===== config.mk =====
export PLATFORM = ihp-sg13g2
export DESIGN_NAME = instr_encoder
export DESIGN_NICKNAME = d
export VERILOG_FILES = /design/src/rtl/mips_pkg.sv /design/src/rtl/instr_field_pack.sv /design/src/rtl/instr_encoder.sv
export SDC_FILE = /design/constraint.sdc
export NUM_CORES = 1
export LEC_CHECK = 0
export BUFFER_PORTS_ARGS = -buffer_cell sg13g2_buf_2
export CORE_MARGIN = 25
export CORE_UTILIZATION = 54
export DETAILED_ROUTE_END_ITERATION = 12
export PLACE_DENSITY_LB_ADDON = 0.25
export SETUP_SLACK_MARGIN = 0.1
export SKIP_CTS_REPAIR_TIMING = 1
export SLEW_MARGIN = 20
export SYNTH_ARGS = -nofsm -noshare
export SYNTH_HDL_FRONTEND = slang
export SYNTH_SLANG_ARGS = --single-unit
export TNS_END_PERCENT = 20

===== constraint.sdc =====
create_clock -name clk -period 1.78 [get_ports clk]
set_input_delay 0.356 -clock clk [delete_from_list [all_inputs] [get_ports clk]]
set_output_delay 0.356 -clock clk [all_outputs]
set_load 0.02 [all_outputs]

===== src/rtl/mips_pkg.sv =====
// mips_pkg: shared MIPS encoding constants, mnemonic codes and encoder FSM states.
package mips_pkg;

    typedef enum logic [3:0] {
        K_ADDU  = 4'd0,
        K_SUBU  = 4'd1,
        K_AND   = 4'd2,
        K_OR    = 4'd3,
        K_SLTU  = 4'd4,
        K_LW    = 4'd5,
        K_SW    = 4'd6,
        K_BEQ   = 4'd7,
        K_ADDIU = 4'd8,
        K_J     = 4'd9,
        K_NOP   = 4'd10,
        K_LI    = 4'd11,
        K_MOVE  = 4'd12
    } kind_e;

    localparam logic [5:0] OP_RTYPE = 6'h00;
    localparam logic [5:0] OP_LW    = 6'h23;
    localparam logic [5:0] OP_SW    = 6'h2B;
    localparam logic [5:0] OP_BEQ   = 6'h04;
    localparam logic [5:0] OP_ADDIU = 6'h09;
    localparam logic [5:0] OP_J     = 6'h02;

    localparam logic [5:0] FN_ADDU = 6'h21;
    localparam logic [5:0] FN_SUBU = 6'h23;
    localparam logic [5:0] FN_AND  = 6'h24;
    localparam logic [5:0] FN_OR   = 6'h25;
    localparam logic [5:0] FN_SLTU = 6'h2B;

    typedef enum logic {
        S_IDLE = 1'b0,
        S_SLOT = 1'b1
    } state_e;

    function automatic logic [31:0] r_word(input logic [4:0] rs, input logic [4:0] rt,
                                           input logic [4:0] rd, input logic [5:0] fn);
        return {OP_RTYPE, rs, rt, rd, 5'd0, fn};
    endfunction

    function automatic logic [31:0] i_word(input logic [5:0] op, input logic [4:0] rs,
                                           input logic [4:0] rt, input logic [15:0] imm);
        return {op, rs, rt, imm};
    endfunction

endpackage


===== src/rtl/instr_field_pack.sv =====
// instr_field_pack: combinational map from mnemonic code and fields to a machine word.
module instr_field_pack
    import mips_pkg::*;
(
    input  logic [3:0]  kind,
    input  logic [4:0]  rd,
    input  logic [4:0]  rs,
    input  logic [4:0]  rt,
    input  logic [25:0] imm,
    output logic [31:0] word,
    output logic        is_ctrl,
    output logic        invalid
);

    always_comb begin
        word    = '0;
        is_ctrl = 1'b0;
        invalid = 1'b0;
        case (kind)
            K_ADDU:  word = r_word(rs, rt, rd, FN_ADDU);
            K_SUBU:  word = r_word(rs, rt, rd, FN_SUBU);
            K_AND:   word = r_word(rs, rt, rd, FN_AND);
            K_OR:    word = r_word(rs, rt, rd, FN_OR);
            K_SLTU:  word = r_word(rs, rt, rd, FN_SLTU);
            K_LW:    word = i_word(OP_LW, rs, rt, imm[15:0]);
            K_SW:    word = i_word(OP_SW, rs, rt, imm[15:0]);
            K_ADDIU: word = i_word(OP_ADDIU, rs, rt, imm[15:0]);
            K_BEQ: begin
                word    = i_word(OP_BEQ, rs, rt, imm[15:0]);
                is_ctrl = 1'b1;
            end
            K_J: begin
                word    = {OP_J, imm};
                is_ctrl = 1'b1;
            end
            K_NOP:   word = '0;
            K_LI:    word = i_word(OP_ADDIU, 5'd0, rt, imm[15:0]);
            K_MOVE:  word = r_word(rs, 5'd0, rd, FN_ADDU);
            default: invalid = 1'b1;
        endcase
    end

endmodule


===== src/rtl/instr_encoder.sv =====
// instr_encoder: streaming MIPS instruction encoder with word addresses and optional delay-slot NOPs.
module instr_encoder
    import mips_pkg::*;
#(
    parameter int AW         = 8,
    parameter bit DELAY_SLOT = 1'b1
) (
    input  logic          clk,
    input  logic          reset,
    input  logic          clear_addr,
    input  logic          in_valid,
    output logic          in_ready,
    input  logic [3:0]    in_kind,
    input  logic [4:0]    in_rd,
    input  logic [4:0]    in_rs,
    input  logic [4:0]    in_rt,
    input  logic [25:0]   in_imm,
    output logic          out_valid,
    input  logic          out_ready,
    output logic [31:0]   out_word,
    output logic [AW-1:0] out_addr,
    output logic          err
);

    state_e        state_q, state_d;
    logic          valid_q, valid_d;
    logic [31:0]   word_q, word_d;
    logic [AW-1:0] addr_q, addr_d;
    logic          err_q, err_d;
    logic [31:0]   pack_word;
    logic          pack_ctrl, pack_invalid;
    logic          accept, load, out_hs, in_slot;

    instr_field_pack u_pack (
        .kind    (in_kind),
        .rd      (in_rd),
        .rs      (in_rs),
        .rt      (in_rt),
        .imm     (in_imm),
        .word    (pack_word),
        .is_ctrl (pack_ctrl),
        .invalid (pack_invalid)
    );

    always_ff @(posedge clk or negedge reset) begin
        if (!reset) begin
            state_q <= S_IDLE;
            valid_q <= 1'b0;
            word_q  <= '0;
            addr_q  <= '0;
            err_q   <= 1'b0;
        end else begin
            state_q <= state_d;
            valid_q <= valid_d;
            word_q  <= word_d;
            addr_q  <= addr_d;
            err_q   <= err_d;
        end
    end

    always_comb begin
        in_slot = state_q == S_SLOT;
        accept  = in_valid && in_ready;
        load    = accept && !pack_invalid;
        out_hs  = valid_q && out_ready;
        state_d = in_slot ? (out_hs ? S_IDLE : S_SLOT)
                          : ((load && pack_ctrl && DELAY_SLOT) ? S_SLOT : S_IDLE);
    end

    // SLOT always presents a word: first the branch, then the NOP that replaces it.
    always_comb begin
        valid_d = in_slot || load || (valid_q && !out_ready);
        word_d  = load ? pack_word : ((in_slot && out_hs) ? '0 : word_q);
        err_d   = accept && pack_invalid;
        addr_d  = (clear_addr && !in_slot) ? '0 : (out_hs ? addr_q + 1'b1 : addr_q);
    end

    always_comb begin
        in_ready  = !in_slot && (!valid_q || out_ready);
        out_valid = valid_q;
        out_word  = word_q;
        out_addr  = addr_q;
        err       = err_q;
    end

endmodule

===== ihp-sg13g2_excerpts/config.mk =====
# Excerpt of ihp-sg13g2/config.mk
# The design's config.mk overrides what is set with ?=.
export DONT_USE_CELLS += \
sg13g2_lgcp_1 \
sg13g2_sighold \
sg13g2_slgcp_1 \
sg13g2_dfrbp_2
export IO_PLACER_V ?= Metal2
export IO_PLACER_H ?= Metal3
export MIN_ROUTING_LAYER    ?= Metal2
export MAX_ROUTING_LAYER    ?= Metal5

===== ihp-sg13g2_excerpts/tech.lef =====
# Excerpt of ihp-sg13g2/lef/sg13g2_tech.lef
LAYER Metal1
  TYPE ROUTING ;
  DIRECTION HORIZONTAL ;
  PITCH 0.42 ;
  WIDTH 0.16 ;
END Metal1
LAYER Metal2
  TYPE ROUTING ;
  DIRECTION VERTICAL ;
  PITCH 0.48 ;
  WIDTH 0.20 ;
END Metal2
LAYER Metal3
  TYPE ROUTING ;
  DIRECTION HORIZONTAL ;
  PITCH 0.42 ;
  WIDTH 0.20 ;
END Metal3
LAYER Metal4
  TYPE ROUTING ;
  DIRECTION VERTICAL ;
  PITCH 0.48 ;
  WIDTH 0.20 ;
END Metal4
LAYER Metal5
  TYPE ROUTING ;
  DIRECTION HORIZONTAL ;
  PITCH 0.42 ;
  WIDTH 0.20 ;
END Metal5
# Excerpt of ihp-sg13g2/lef/sg13g2_stdcell.lef
SITE CoreSite
  CLASS CORE ;
  SIZE 0.48 BY 3.78 ;
END CoreSite

===== ihp-sg13g2_excerpts/setRC.tcl =====
# Excerpt of ihp-sg13g2/setRC.tcl
# kohm/um and pF/um, for estimates until the routed wires are extracted.
set_layer_rc -layer Metal2 -resistance 2.53519E-03 -capacitance 1.69121E-04
set_layer_rc -layer Metal3 -resistance 1.54329E-03 -capacitance 1.82832E-04
set_layer_rc -layer Metal4 -resistance 6.31424E-04 -capacitance 1.66454E-04
set_layer_rc -layer Metal5 -resistance 6.84051E-04 -capacitance 8.57431E-05
set_wire_rc -signal -resistance 2.07259E-03 -capacitance 1.73072E-04
set_wire_rc -clock -resistance 2.48603E-03 -capacitance 1.44812E-04

===== ihp-sg13g2_excerpts/cells.lib =====
/* Parts of the Liberty data used for synthesis and timing (excerpt, values as in the source). It
   holds, for a selection of cell families, the type with the most total area after synthesis (run
   1). Some cells of the worst setup path after synthesis (run 1) are included. Some of that path's
   arcs have their delay table, with only the index points near the path's slews and loads. Where
   several tables fit an arc's edges, the slowest sets its delay; tables that set no delay on this
   path are left out. The other tables are samples, cut to their first index points. Everything else
   is left out. */
/* ihp-sg13g2/lib/sg13g2_stdcell_typ_1p20V_25C.lib */
library (sg13g2_stdcell_typ_1p20V_25C) {
  delay_model : table_lookup;
  capacitive_load_unit (1,pf);
  leakage_power_unit : "1pW";
  time_unit : "1ns";
  voltage_unit : "1V";
  nom_temperature : 25;
  nom_voltage : 1.2;
  operating_conditions (sg13g2_stdcell_typ_1p20V_25C) {
    process : 1;
    temperature : 25;
    voltage : 1.2;
  }
  lu_table_template (TIMING_DELAY_7x7ds1) {
    variable_1 : input_net_transition;
    variable_2 : total_output_net_capacitance;
  }
  power_lut_template (passive_POWER_7x1ds1) {
    variable_1 : input_transition_time;
  }
  cell (sg13g2_a221oi_1) {
    area : 14.5152;
    pin (Y) {
      direction : "output";
      function : "!((A1*A2)+(B1*B2)+C1)";
      timing () {
        related_pin : "B1";
        timing_sense : negative_unate;
        timing_type : combinational;
        when : "(A1 * !A2 * B2 * !C1)";
        cell_rise (TIMING_DELAY_7x7ds1) {
          index_1 ("0.0186, 0.0966");
          index_2 ("0.001, 0.0234");
          values ( \
            "0.0954356, 0.296232", \
            "0.122105, 0.32595" \
          );
        }
      }
    }
    pin (A1) {
      direction : "input";
      capacitance : 0.00296655;
    }
    pin (A2) {
      direction : "input";
      capacitance : 0.00300247;
    }
    pin (B1) {
      direction : "input";
      capacitance : 0.00292453;
    }
    pin (B2) {
      direction : "input";
      capacitance : 0.00302059;
    }
    pin (C1) {
      direction : "input";
      capacitance : 0.0028559;
    }
  }
  cell (sg13g2_a22oi_1) {
    area : 10.8486;
    cell_leakage_power : 138.865;
    pin (Y) {
      direction : "output";
      function : "!((A1*A2)+(B1*B2))";
    }
    pin (A1) {
      direction : "input";
      capacitance : 0.00310361;
    }
    pin (A2) {
      direction : "input";
      capacitance : 0.00309569;
    }
    pin (B1) {
      direction : "input";
      capacitance : 0.00303787;
    }
    pin (B2) {
      direction : "input";
      capacitance : 0.00301539;
    }
  }
  cell (sg13g2_buf_4) {
    area : 14.5152;
    pin (X) {
      direction : "output";
      function : "A";
      timing () {
        related_pin : "A";
        timing_sense : positive_unate;
        timing_type : combinational;
        cell_fall (TIMING_DELAY_7x7ds1) {
          index_1 ("0.0186, 0.0966, 0.174");
          index_2 ("0.001, 0.0936, 0.156");
          values ( \
            "0.0624446, 0.126646, 0.162059", \
            "0.0998451, 0.165055, 0.200625", \
            "0.124525, 0.191821, 0.227359" \
          );
        }
      }
    }
    pin (A) {
      direction : "input";
      capacitance : 0.00370215;
    }
  }
  cell (sg13g2_buf_8) {
    area : 23.5872;
    pin (X) {
      direction : "output";
      function : "A";
      timing () {
        related_pin : "A";
        timing_sense : positive_unate;
        timing_type : combinational;
        cell_rise (TIMING_DELAY_7x7ds1) {
          index_1 ("0.0186, 0.0966");
          index_2 ("0.001, 0.1872");
          values ( \
            "0.0558704, 0.128711", \
            "0.0936785, 0.167695" \
          );
        }
      }
    }
    pin (A) {
      direction : "input";
      capacitance : 0.00856578;
    }
  }
  cell (sg13g2_dfrbpq_1) {
    area : 48.9888;
    cell_leakage_power : 510.516;
    pin (Q) {
      direction : "output";
      function : "IQ";
    }
    pin (CLK) {
      direction : "input";
      capacitance : 0.00276968;
      internal_power () {
        rise_power (passive_POWER_7x1ds1) {
          index_1 ("0.0186, 0.0966");
          values ( \
            "0.0110468, 0.0106605" \
          );
        }
      }
    }
    pin (D) {
      direction : "input";
      capacitance : 0.00141962;
    }
    pin (RESET_B) {
      direction : "input";
      capacitance : 0.00508666;
    }
    ff (IQ,IQN) {
      clear : "RESET_B'";
      clocked_on : "CLK";
      next_state : "D";
    }
  }
  cell (sg13g2_inv_1) {
    area : 5.4432;
    cell_leakage_power : 63.0032;
    pin (Y) {
      direction : "output";
      function : "!(A)";
    }
    pin (A) {
      direction : "input";
      capacitance : 0.00286745;
    }
  }
  cell (sg13g2_mux2_2) {
    area : 19.9584;
    cell_leakage_power : 309.292;
    pin (X) {
      direction : "output";
      function : "(!S*A0)+(S*A1)";
    }
    pin (A0) {
      direction : "input";
      capacitance : 0.00277208;
    }
    pin (A1) {
      direction : "input";
      capacitance : 0.00287527;
    }
    pin (S) {
      direction : "input";
      capacitance : 0.00504218;
    }
  }
  cell (sg13g2_nand2b_2) {
    area : 14.5152;
    pin (Y) {
      direction : "output";
      function : "!(!A_N*B)";
      timing () {
        related_pin : "A_N";
        timing_sense : positive_unate;
        timing_type : combinational;
        cell_rise (TIMING_DELAY_7x7ds1) {
          index_1 ("0.0186, 0.0966, 0.174");
          index_2 ("0.001, 0.0468");
          values ( \
            "0.0679004, 0.13623", \
            "0.107314, 0.176272", \
            "0.133942, 0.204032" \
          );
        }
      }
    }
    pin (A_N) {
      direction : "input";
      capacitance : 0.00219968;
    }
    pin (B) {
      direction : "input";
      capacitance : 0.00561566;
    }
  }
  cell (sg13g2_o21ai_1) {
    area : 9.072;
    cell_leakage_power : 126.64;
    pin (Y) {
      direction : "output";
      function : "!((A1+A2)*B1)";
      timing () {
        related_pin : "A2";
        timing_sense : negative_unate;
        timing_type : combinational;
        cell_fall (TIMING_DELAY_7x7ds1) {
          index_1 ("0.0186, 0.0966");
          index_2 ("0.001, 0.0234");
          values ( \
            "0.0393224, 0.133673", \
            "0.0625656, 0.168741" \
          );
        }
      }
    }
    pin (A1) {
      direction : "input";
      capacitance : 0.00337155;
    }
    pin (A2) {
      direction : "input";
      capacitance : 0.0033406;
    }
    pin (B1) {
      direction : "input";
      capacitance : 0.00320963;
    }
  }
  cell (sg13g2_or2_1) {
    area : 9.072;
    pin (X) {
      direction : "output";
      function : "(A+B)";
      timing () {
        related_pin : "A";
        timing_sense : positive_unate;
        timing_type : combinational;
        cell_fall (TIMING_DELAY_7x7ds1) {
          index_1 ("0.0186, 0.0966");
          index_2 ("0.001, 0.0234, 0.039");
          values ( \
            "0.0927283, 0.157376, 0.193404", \
            "0.122088, 0.187558, 0.223618" \
          );
        }
      }
    }
    pin (A) {
      direction : "input";
      capacitance : 0.00246875;
    }
    pin (B) {
      direction : "input";
      capacitance : 0.00229712;
    }
  }
}

# Use of the excerpt's cells after synthesis (run 1)
synth_cells_by_type:
  columns: ["cell", "n", "area_um2"]
  rows:
  - ["dfrbpq_1", 42, 2057.5]
  - ["o21ai_1", 30, 272.2]
  - ["inv_1", 31, 168.7]
  - ["mux2_2", 7, 139.7]
  - ["a22oi_1", 11, 119.3]
  - ["a221oi_1", 4, 58.1]
  - ["buf_4", 4, 58.1]
  - ["buf_8", 2, 47.2]
  - ["nand2b_2", 2, 29.0]
  - ["or2_1", 2, 18.1]
  - ["types not in the excerpt (21)", 103, 1025.1]
  - ["all cells", 238, 3993.1]

# Slew, load and delay along the worst setup path after synthesis (run 1)
# Ideal clock, no wire load.
synth_launch:
  path_type: "input -> register"
  input_arrival_ns: 0.3560
synth_path_arcs:
  columns: ["cell", "arc", "edge_in_out", "input_slew_ns", "fanout", "output_load_pF", "arc_delay_ns", "out_arrival_ns"]
  rows:
  - ["or2_1", "A->X", "fall->fall", 0.0000, 1, 0.0036, 0.0930, 0.4490]
  - ["buf_4", "A->X", "fall->fall", 0.0293, 7, 0.0192, 0.0802, 0.5293]
  - ["a221oi_1", "B1->Y", "fall->rise", 0.0300, 1, 0.0039, 0.1250, 0.6543]
  - ["buf_4", "A->X", "rise->rise", 0.1181, 10, 0.0496, 0.1614, 0.8157]
  - ["nand2b_2", "A_N->Y", "rise->rise", 0.0680, 4, 0.0193, 0.1203, 0.9360]
  - ["buf_8", "A->X", "rise->rise", 0.0576, 10, 0.0353, 0.0883, 1.0243]
  - ["o21ai_1", "A2->Y", "rise->fall", 0.0326, 1, 0.0014, 0.0453, 1.0696]
synth_path_end:
  arrival_ns: 1.0696
  t_required_ns: 1.6569
  setup_slack_ns: 0.5873

==> metrics.yaml, run 1 <==
run_status:
  outcome: "finished, final reports clean"
layout:
  drive_above_1_share_pct: 31.81
  stdcell_count: 349
  areaGrowthSynthToFinish_pct: 24.03
  layout.nets: 395
  fin_area_um2: 4953
  n_antenna_cell: 0
place:
  gp_congestion: 0.5366
  dp_hpwl_mm: 7.429
  dpl_cell_area_um2: 4790
  dp.cells: 334
  portBuffers: 91
power_and_ir_drop:
  power.leakage_nw: 161.9
  total_power_mw: 2.840
  ir_drop_uv: 5860
  powerDensity_nw_per_um2: 573.4
setup_path:
  cp.arrival_ns: 1.40
  required_ns: 1.87
  criticalPathCategory: "in2reg"
  slowest_delay_ns: 0.22
  slowest_stage: "mux2_2"
  path_buf_inv: 3
  cp_max_fo: 8
  end_kind: "flop"
  crit_top_cell: "buf_1"
  cp_cell_sequence: "buf_2, or2_1, a221oi_1, buf_1, buf_1, mux2_2, o21ai_1"
  cp-start-kind: "input port"
  cp_top_family: "buffers and inverters"
clock_network:
  clock-sinks: 42
  cts_root_buf: "buf_4"
  clk_pin_slew_worst_paths_ns: 0.05
  cts_tree: "done"
  clock_latency_ns: 0.23
  htree_num_levels: 3
  numCtsBuffers: 9
  clockBufferDepth: 2
timing:
  final_max_slew_viol_count: 0
  slew_headroom_pct: 83.35
  period_minus_slack_ns: 1.308
  fin_worst_skew_ns: 0.007852
  finalCritPeriodShare_pct: 73.46
  max_freq_mhz: 764.8
  tightestPinTransition_ns: 0.4175
  drv_fanout: 0
  rsz0062_at_grt: "no"
  finalSetupViolations: 0
  hold_viol_final: 0
  finalSetupTns_ns: 0
logic_synthesis:
  synth_area_um2: 3993
  ys_seq_area_share_pct: 51.53
  synth_seq_cells: 42
  yosysWarnings: 1
  yosysUniqueCellTypes: 31
  syn-num-nets: 288
  ys.flop_type: "dfrbpq_1"
  synth_top_area_cell: "dfrbpq_1"
  synth_area_per_cell_um2: 16.78
  synthCells: 238
  netlist.area_leader.share_pct: 51.53
  synthTopCellsByArea: "dfrbpq_1 (52%), o21ai_1 (6.8%), inv_1 (4.2%), mux2_2 (3.5%), a22oi_1 (3.0%)"
floorplanning:
  ios: 93
  core_area_um2: 7105
  nWellTaps: 0
  die_h_um: 136.0
  rows: 22
  initial_core_util_pct: 56.21
  dieArea_um2: 18490
  die_w_um: 136.0
drt:
  wl_metal2_mm: 4.878
  first_pass_iters: 4
  drc: 0
  route.vias.total: 1928
  drt-total-wl_mm: 8.964
  drtIter0Drc: 73
  routedWlPerCell_um: 25.68
  wl_metal4_um: 99
  route.metal3.wl_mm: 3.983
  top_layer_used: "Metal5"
  via_per_inst: 5.524
  ant_nets: 0
global_route:
  antenna_found_initial: 0
  grt-ovfl-total: 0
  grt_max_degree: 9
  grt_pass1_vias: 1972
  grt_pass1_wl_mm: 13.17
  grt_use_total_pct: 6.625
job:
  drv_cap: 0
worst_hold_path:
  hold_path_class: "in2reg"
## stage by stage
| stage | hold slack, ns | util [%] | setup WS (ns) |
|---|---|---|---|
| finish | 0.3015 | 69.71 | 0.4725 |
| global route | 0.2849 | 69.71 | 0.3667 |
| CTS | 0.2939 | 69.71 | 0.4912 |
| detailed placement | 0.2883 | 67.42 | 0.2596 |
| global placement | 0.2867 | 67.42 | 0.3081 |
| floorplan | 0.3325 | - | 0.5873 |
## cell usage after synthesis (all sizes together) (2+ instances only)
master and n:
buf 12, dfrbpq 42, inv 31, xor2 7, a221oi 4, and3 6, nor4 2, a21o 6
nand2 15, nand3 12, a22oi 11, nand3b 6, o21ai 30, xnor2 2, and2 4, or2 2
nor2b 9, a21oi 2, mux2 8, nor2 12, nand4 2, nand2b 10
## cell type report
| cell class | instances | area [µm²] |
|---|---|---|
| sequential | 42 | 2058 |
| clock buffer | 9 | 130.6 |
| inverter | 31 | 168.7 |
| tie | 1 | 7.258 |
| fill | 354 | 2152 |
| multi-input combinational | 152 | 1606 |
| timing repair buffer | 108 | 950.7 |
| clock inverter | 6 | 32.66 |
## worst register-to-register path, stage delays in order (launching register included)
cell and delay [ns]:
dfrbpq_1 0.22, nor2b_1 0.22, nand2_1 0.21, a21o_1 0.25, buf_1 0.16, o21ai_1 0.11
## kinds of logic after synthesis
logic type | synth area share, %
xor+xnor | 3.272
compound gates | 13.62
other cells | 0.1818
mux | 3.953
buf+inv | 8.088
flops | 51.53
simple gates | 19.36
## report_power, final
group | switching, mW | internal [mW]
clock network | 0.218 | 0.196
logic | 0.420 | 0.322
registers | 0.0812 | 1.60
## final timing paths
| kind | from | to | slack (ns) | cells past startpoint |
|---|---|---|---|---|
| min | in_imm[4] | out_word[4] | 0.30 | 3 |
| min reg2reg | out_word[18] | out_word[18] | 0.30 | 2 |
| max | in_kind[1] | out_word[14] | 0.47 | 7 |
| max in group asynchronous | reset | out_word[24] | 0.94 | 3 |
| min in group asynchronous | reset | out_word[3] | 0.38 | 1 |
| max reg2reg | in_slot | out_word[14] | 0.48 | 5 |
## flip-flops by register name (all words and copies together), names as in the netlist
| register | count |
|---|---|
| err | 1 |
| out_addr | 8 |
| out_word | 31 |
| in_slot | 1 |
| out_valid | 1 |
## layout by cell type, fill, tap and decap left out, drive strengths merged, types with 6 or more instances in the layout
cell type  instances
buf              117
mux2               8
xor2               7
nor2              12
o21ai             30
nand3b             6
nand2b            10
a21o               6
inv               37
nand2             15
a22oi             11
dfrbpq            42
nand3             12
nor2b              9
and3               6
## layer usage
metal,global-route usage (%),up-vias
Metal4,0,2
Metal1,-,1052
Metal2,16.77,853
Metal5,0,-
Metal3,10.45,21
No activity file was read; power rests on OpenSTA's default activity.
==> run 2: changes to the inputs <==
--- a/config.mk
+++ b/config.mk
@@ -7,7 +7,7 @@
 export LEC_CHECK = 0
 export BUFFER_PORTS_ARGS = -buffer_cell sg13g2_buf_2
 export CORE_MARGIN = 25
-export CORE_UTILIZATION = 54
+export CORE_UTILIZATION = 50
 export DETAILED_ROUTE_END_ITERATION = 12
 export PLACE_DENSITY_LB_ADDON = 0.25
 export SETUP_SLACK_MARGIN = 0.1
==> constraint.sdc (replaced) <==
create_clock -name clk -period 1.23 [get_ports clk]
set_input_delay 0.246 -clock clk [delete_from_list [all_inputs] [get_ports clk]]
set_output_delay 0.246 -clock clk [all_outputs]
set_load 0.02 [all_outputs]
==> metrics.yaml, run 2 (synthesis results as in run 1) <==
run_status:
  outcome: "finished, final reports clean"
setup_path:
  criticalPathCategory: "reg2out"
  cp_max_fo: 6  # -2
  cp.arrival_ns: 0.83  # -0.57 ns
  required_ns: 0.98  # -0.89 ns
  end_kind: "primary output"
  cp-start-kind: "flop"
layout:
  drive_above_1_share_pct: 33.96  # +2.2 points
  nFillCells: 424  # +20%
  n_antenna_cell: 0  # unchanged
  stdcell_count: 371  # +6.3%
  multi_input_area_um2: 1617  # +0.68%
  areaGrowthSynthToFinish_pct: 29.62
  seqCellArea_um2: 2059  # about the same
  largest_reg_flops: 31  # unchanged
  finish.utilization_pct: 67.05  # -2.7 points
  final_cell_mix: "buf_2 (99), dfrbpq_1 (41), inv_1 (37), o21ai_1 (30), buf_1 (27)"
  layout.nets: 417  # +5.6%
  final_common_cell: "buf_2"
place:
  portBuffers: 91  # unchanged
  dp_hpwl_mm: 7.998  # +7.7%
  gp_congestion: 0.5282  # -1.6%
  dp.cells: 353  # +5.7%
timing:
  drv_fanout: 0  # unchanged
  finalCritPeriodShare_pct: 87.44
  tightestPinTransition_ns: 0.2959  # -0.1215 ns
  finalSetupViolations: 0  # unchanged
  slew_headroom_pct: 88.20  # +4.8 points
  max_freq_mhz: 929.8
  hold_viol_final: 0  # unchanged
  fin_worst_skew_ns: 0.009363  # +0.001511 ns
  final_max_slew_viol_count: 0  # unchanged
  rsz0062_at_grt: "yes"
  period_minus_slack_ns: 1.076
job:
  drv_cap: 0  # unchanged
floorplanning:
  ios: 93  # unchanged
  initial_core_util_pct: 51.73  # -4.5 points
  rows: 23  # +4.5%
  core_area_um2: 7720  # +8.7%
  dieArea_um2: 19420  # +5.0%
  die_h_um: 139.4  # +2.5%
  nWellTaps: 0  # unchanged
  die_w_um: 139.4  # +2.5%
clock_network:
  clock_latency_ns: 0.24  # about the same
  htree_num_levels: 3  # unchanged
  cts_root_buf: "buf_4"
  clockBufferDepth: 2  # unchanged
  numCtsBuffers: 9  # unchanged
  clock-sinks: 42  # unchanged
  cts_tree: "done"
  clk_pin_slew_worst_paths_ns: 0.05  # about the same
power_and_ir_drop:
  power.leakage_nw: 183.5  # +13%
  total_power_mw: 4.184  # +47%
  powerDensity_nw_per_um2: 808.3  # +41%
  ir_drop_uv: 8642  # +47%
global_route:
  grt_use_total_pct: 6.844  # +0.22 points
  grt_pass1_wl_mm: 14.50  # +10%
  antenna_found_initial: 0  # unchanged
  grt_pass1_vias: 2112  # +7.1%
  grt_max_degree: 9  # unchanged
  grt-ovfl-total: 0  # unchanged
drt:
  route.vias.total: 2047  # +6.2%
  via_per_inst: 5.518  # -0.12%
  ant_nets: 0  # unchanged
  first_pass_iters: 4  # unchanged
  drt-total-wl_mm: 9.849  # +9.9%
  drtIter0Drc: 120  # +64%
  routedWlPerCell_um: 26.55  # +3.4%
  drc: 0  # unchanged
worst_hold_path:
  hold_path_class: "in2reg"
run 2: path summary, 6_finish.rpt:
path                           endpoint  slack [ns]  cells past startpoint         start
max                            in_ready        0.15                      3     out_valid
min                         out_word[8]        0.18                      3     in_imm[8]
max reg2reg                out_word[23]        0.18                      6       in_slot
min reg2reg                out_word[22]        0.30                      2  out_word[22]
max in group asynchronous   out_addr[0]        0.64                      3         reset
min in group asynchronous     out_valid        0.24                      1         reset
run 2: layout make-up:
cell class                      instances  area share [%]
Clock buffer                            9           2.524
Sequential cell                        42           39.78
Tie cell                                1          0.1402
Clock inverter                          6          0.6309
Timing Repair Buffer                  130           22.43
Inverter                               31           3.260
Multi-Input combinational cell        152           31.23
run 2: power breakdown:
| part | total (mW) | switching [mW] | internal (mW) |
|---|---|---|---|
| Sequential | 2.45 | 0.129 | 2.32 |
| Combinational | 1.12 | 0.611 | 0.509 |
| Clock | 0.614 | 0.330 | 0.284 |
run 2: critical path, cell delays in order (launching register included):
cell and delay, ns:
dfrbpq_1 0.24, nor2b_2 0.18, nor2_2 0.07, buf_2 0.10
run 2: per-layer routing:
layer	track usage [%]	up-vias	wire length, µm
Metal1	-	1097	-
Metal2	18.02	920	5465
Metal3	10.24	30	4266
Metal4	0	0	117
Metal5	0	-	0
run 2: per-stage QoR:
stage | hold WS, ns | area, µm² | setup TNS, ns | setup WS (ns)
floorplan | 0.3325 | 3993 | 0 | 0.1473
global placement | 0.2855 | 4973 | 0 | 0.03280
detailed placement | 0.2876 | 4973 | -0.007168 | -0.004066
CTS | 0.1703 | 5137 | 0 | 0.06003
global route | 0.1561 | 5176 | 0 | 0.07364
finish | 0.1791 | 5176 | 0 | 0.1545
==> run 3: changes to the inputs <==
--- a/config.mk
+++ b/config.mk
@@ -8,6 +8,7 @@
 export BUFFER_PORTS_ARGS = -buffer_cell sg13g2_buf_2
 export CORE_MARGIN = 25
 export CORE_UTILIZATION = 50
+export CTS_BUF_LIST = sg13g2_buf_16
 export DETAILED_ROUTE_END_ITERATION = 12
 export PLACE_DENSITY_LB_ADDON = 0.25
 export SETUP_SLACK_MARGIN = 0.1
==> metrics.yaml, run 3 (synthesis results as in run 1) <==
run_status:
  outcome: "finished, final reports clean"
timing:
  finalCritPeriodShare_pct: 87.08  # -0.36 points
  drv_fanout: 0  # unchanged
  hold_ws_ns: 0.2586  # +0.07943 ns
  max_freq_mhz: 933.7  # +0.42%
  slew_headroom_pct: 88.10  # -0.10 points
  rsz0062_at_grt: "yes"
  hold_viol_final: 0  # unchanged
  tightestPinTransition_ns: 0.2985  # +0.002529 ns
  fin_worst_skew_ns: 0.002068  # -0.007295 ns
  finalSetupViolations: 0  # unchanged
  period_minus_slack_ns: 1.071  # -0.004478 ns
  final_max_slew_viol_count: 0  # unchanged
floorplanning:
  core_area_um2: 7720  # unchanged
  ios: 93  # unchanged
  rows: 23  # unchanged
  initial_core_util_pct: 51.73  # unchanged
  die_w_um: 139.4  # unchanged
  die_h_um: 139.4  # unchanged
  dieArea_um2: 19420  # unchanged
  nWellTaps: 0  # unchanged
drt:
  routedWlPerCell_um: 26.83  # +1.1%
  first_pass_iters: 4  # unchanged
  route.vias.total: 2046  # -0.049%
  drc: 0  # unchanged
  drtIter0Drc: 106  # -12%
  via_per_inst: 5.530  # +0.22%
  drt-total-wl_mm: 9.926  # +0.78%
  ant_nets: 0  # unchanged
global_route:
  grt-ovfl-total: 0  # unchanged
  antenna_found_initial: 0  # unchanged
  grt_use_total_pct: 6.911  # +0.067 points
  grt_max_degree: 9  # unchanged
  grt_pass1_wl_mm: 14.59  # +0.65%
  grt_pass1_vias: 2089  # -1.1%
setup_path:
  cp_max_fo: 6  # unchanged
  required_ns: 1.25  # +0.27 ns
  cp.arrival_ns: 1.09  # +0.26 ns
  worst_r2r_path_depth: 6  # unchanged
  cp_cell_sequence: "nand2b_1, buf_1, nor4_2, buf_2, a22oi_1, o21ai_1"
  cp-start-kind: "flop"
  end_kind: "flop"
  criticalPathCategory: "reg2reg"
  slowest_stage: "dfrbpq_1"
  slowest_delay_ns: 0.22  # -0.02 ns
job:
  drv_cap: 0  # unchanged
place:
  gp_congestion: 0.5282  # unchanged
  dp_hpwl_mm: 7.998  # unchanged
  portBuffers: 91  # unchanged
  dp.cells: 353  # unchanged
worst_hold_path:
  hold_path_class: "in2reg"
  hold-path-cell-count: 3  # unchanged
power_and_ir_drop:
  total_power_mw: 5.115  # +22%
  ir_drop_uv: 8621  # -0.25%
  powerDensity_nw_per_um2: 939.7  # +16%
  power.leakage_nw: 177.7  # -3.2%
layout:
  nFillCells: 395  # -6.8%
  final_common_cell: "buf_2"
  stdcell_count: 370  # -0.27%
  largest_reg_flops: 31  # unchanged
  layout.nets: 416  # -0.24%
  final_cell_mix: "buf_2 (98), dfrbpq_1 (42), inv_1 (37), o21ai_1 (30), buf_1 (26)"
  n_antenna_cell: 0  # unchanged
  drive_above_1_share_pct: 33.24  # -0.72 points
  areaGrowthSynthToFinish_pct: 36.30
clock_network:
  numCtsBuffers: 9  # unchanged
  clk_pin_slew_worst_paths_ns: 0.02  # -0.03 ns
  htree_num_levels: 3  # unchanged
  clock-sinks: 42  # unchanged
  clock_latency_ns: 0.16  # -0.08 ns
  cts_tree: "done"
  cts_root_buf: "buf_16"
  clockBufferDepth: 2  # unchanged
-- run 3: metal layers --
layer   part of all wire (%)  vias to the layer above  wire [µm]  track usage (%)
Metal5                     0                        -          0                0
Metal4                   2.7                        0        265                0
Metal3                    42                       41       4200            10.03
Metal2                    55                      909       5460            18.61
Metal1                     -                     1096          -                -
-- run 3: final timing paths --
check / from / end / slack [ns]
setup / recovery: in_slot / out_word[21] / 0.16
hold / removal: in_imm[8] / out_word[8] / 0.26
setup reg to reg: in_slot / out_word[21] / 0.16
hold reg to reg: out_word[22] / out_word[22] / 0.29
max in group asynchronous: reset / out_addr[5] / 0.56
min in group asynchronous: reset / out_valid / 0.32
-- run 3: critical path: cells and delay by family (launching register included) --
kind	cells	cell delay [ns]
compound gates	2	0.17
buf+inv	2	0.26
flops	1	0.22
simple gates	2	0.28
-- run 3: power breakdown --
part / internal, mW / switching [mW]
clock: 1.08 / 0.453
combinational: 0.505 / 0.619
sequential: 2.33 / 0.130
total: 3.91 / 1.20
-- run 3: final cells by class --
type,instances,area (µm²),area share [%]
clock buffers,9,408.2,7.500
clock inverters,6,32.66,0.6000
multi-input cells,152,1609,29.57
repair buffers,129,1159,21.30
inverters,31,168.7,3.100
flip-flops and latches,42,2058,37.80
tie cells,1,7.258,0.1333
-- run 3: stage by stage --
step | setup TNS, ns | cell area (µm²) | worst slack, ns | util (%)
2_1_floorplan | 0 | 3993 | 0.1473 | -
3_3_place_gp | 0 | 4973 | 0.03280 | 64.42
3_5_place_dp | -0.007168 | 4973 | -0.004066 | 64.42
4_1_cts | 0 | 5414 | 0.09359 | 70.13
5_1_grt | 0 | 5443 | 0.07921 | 70.51
6_report | 0 | 5443 | 0.1589 | 70.51
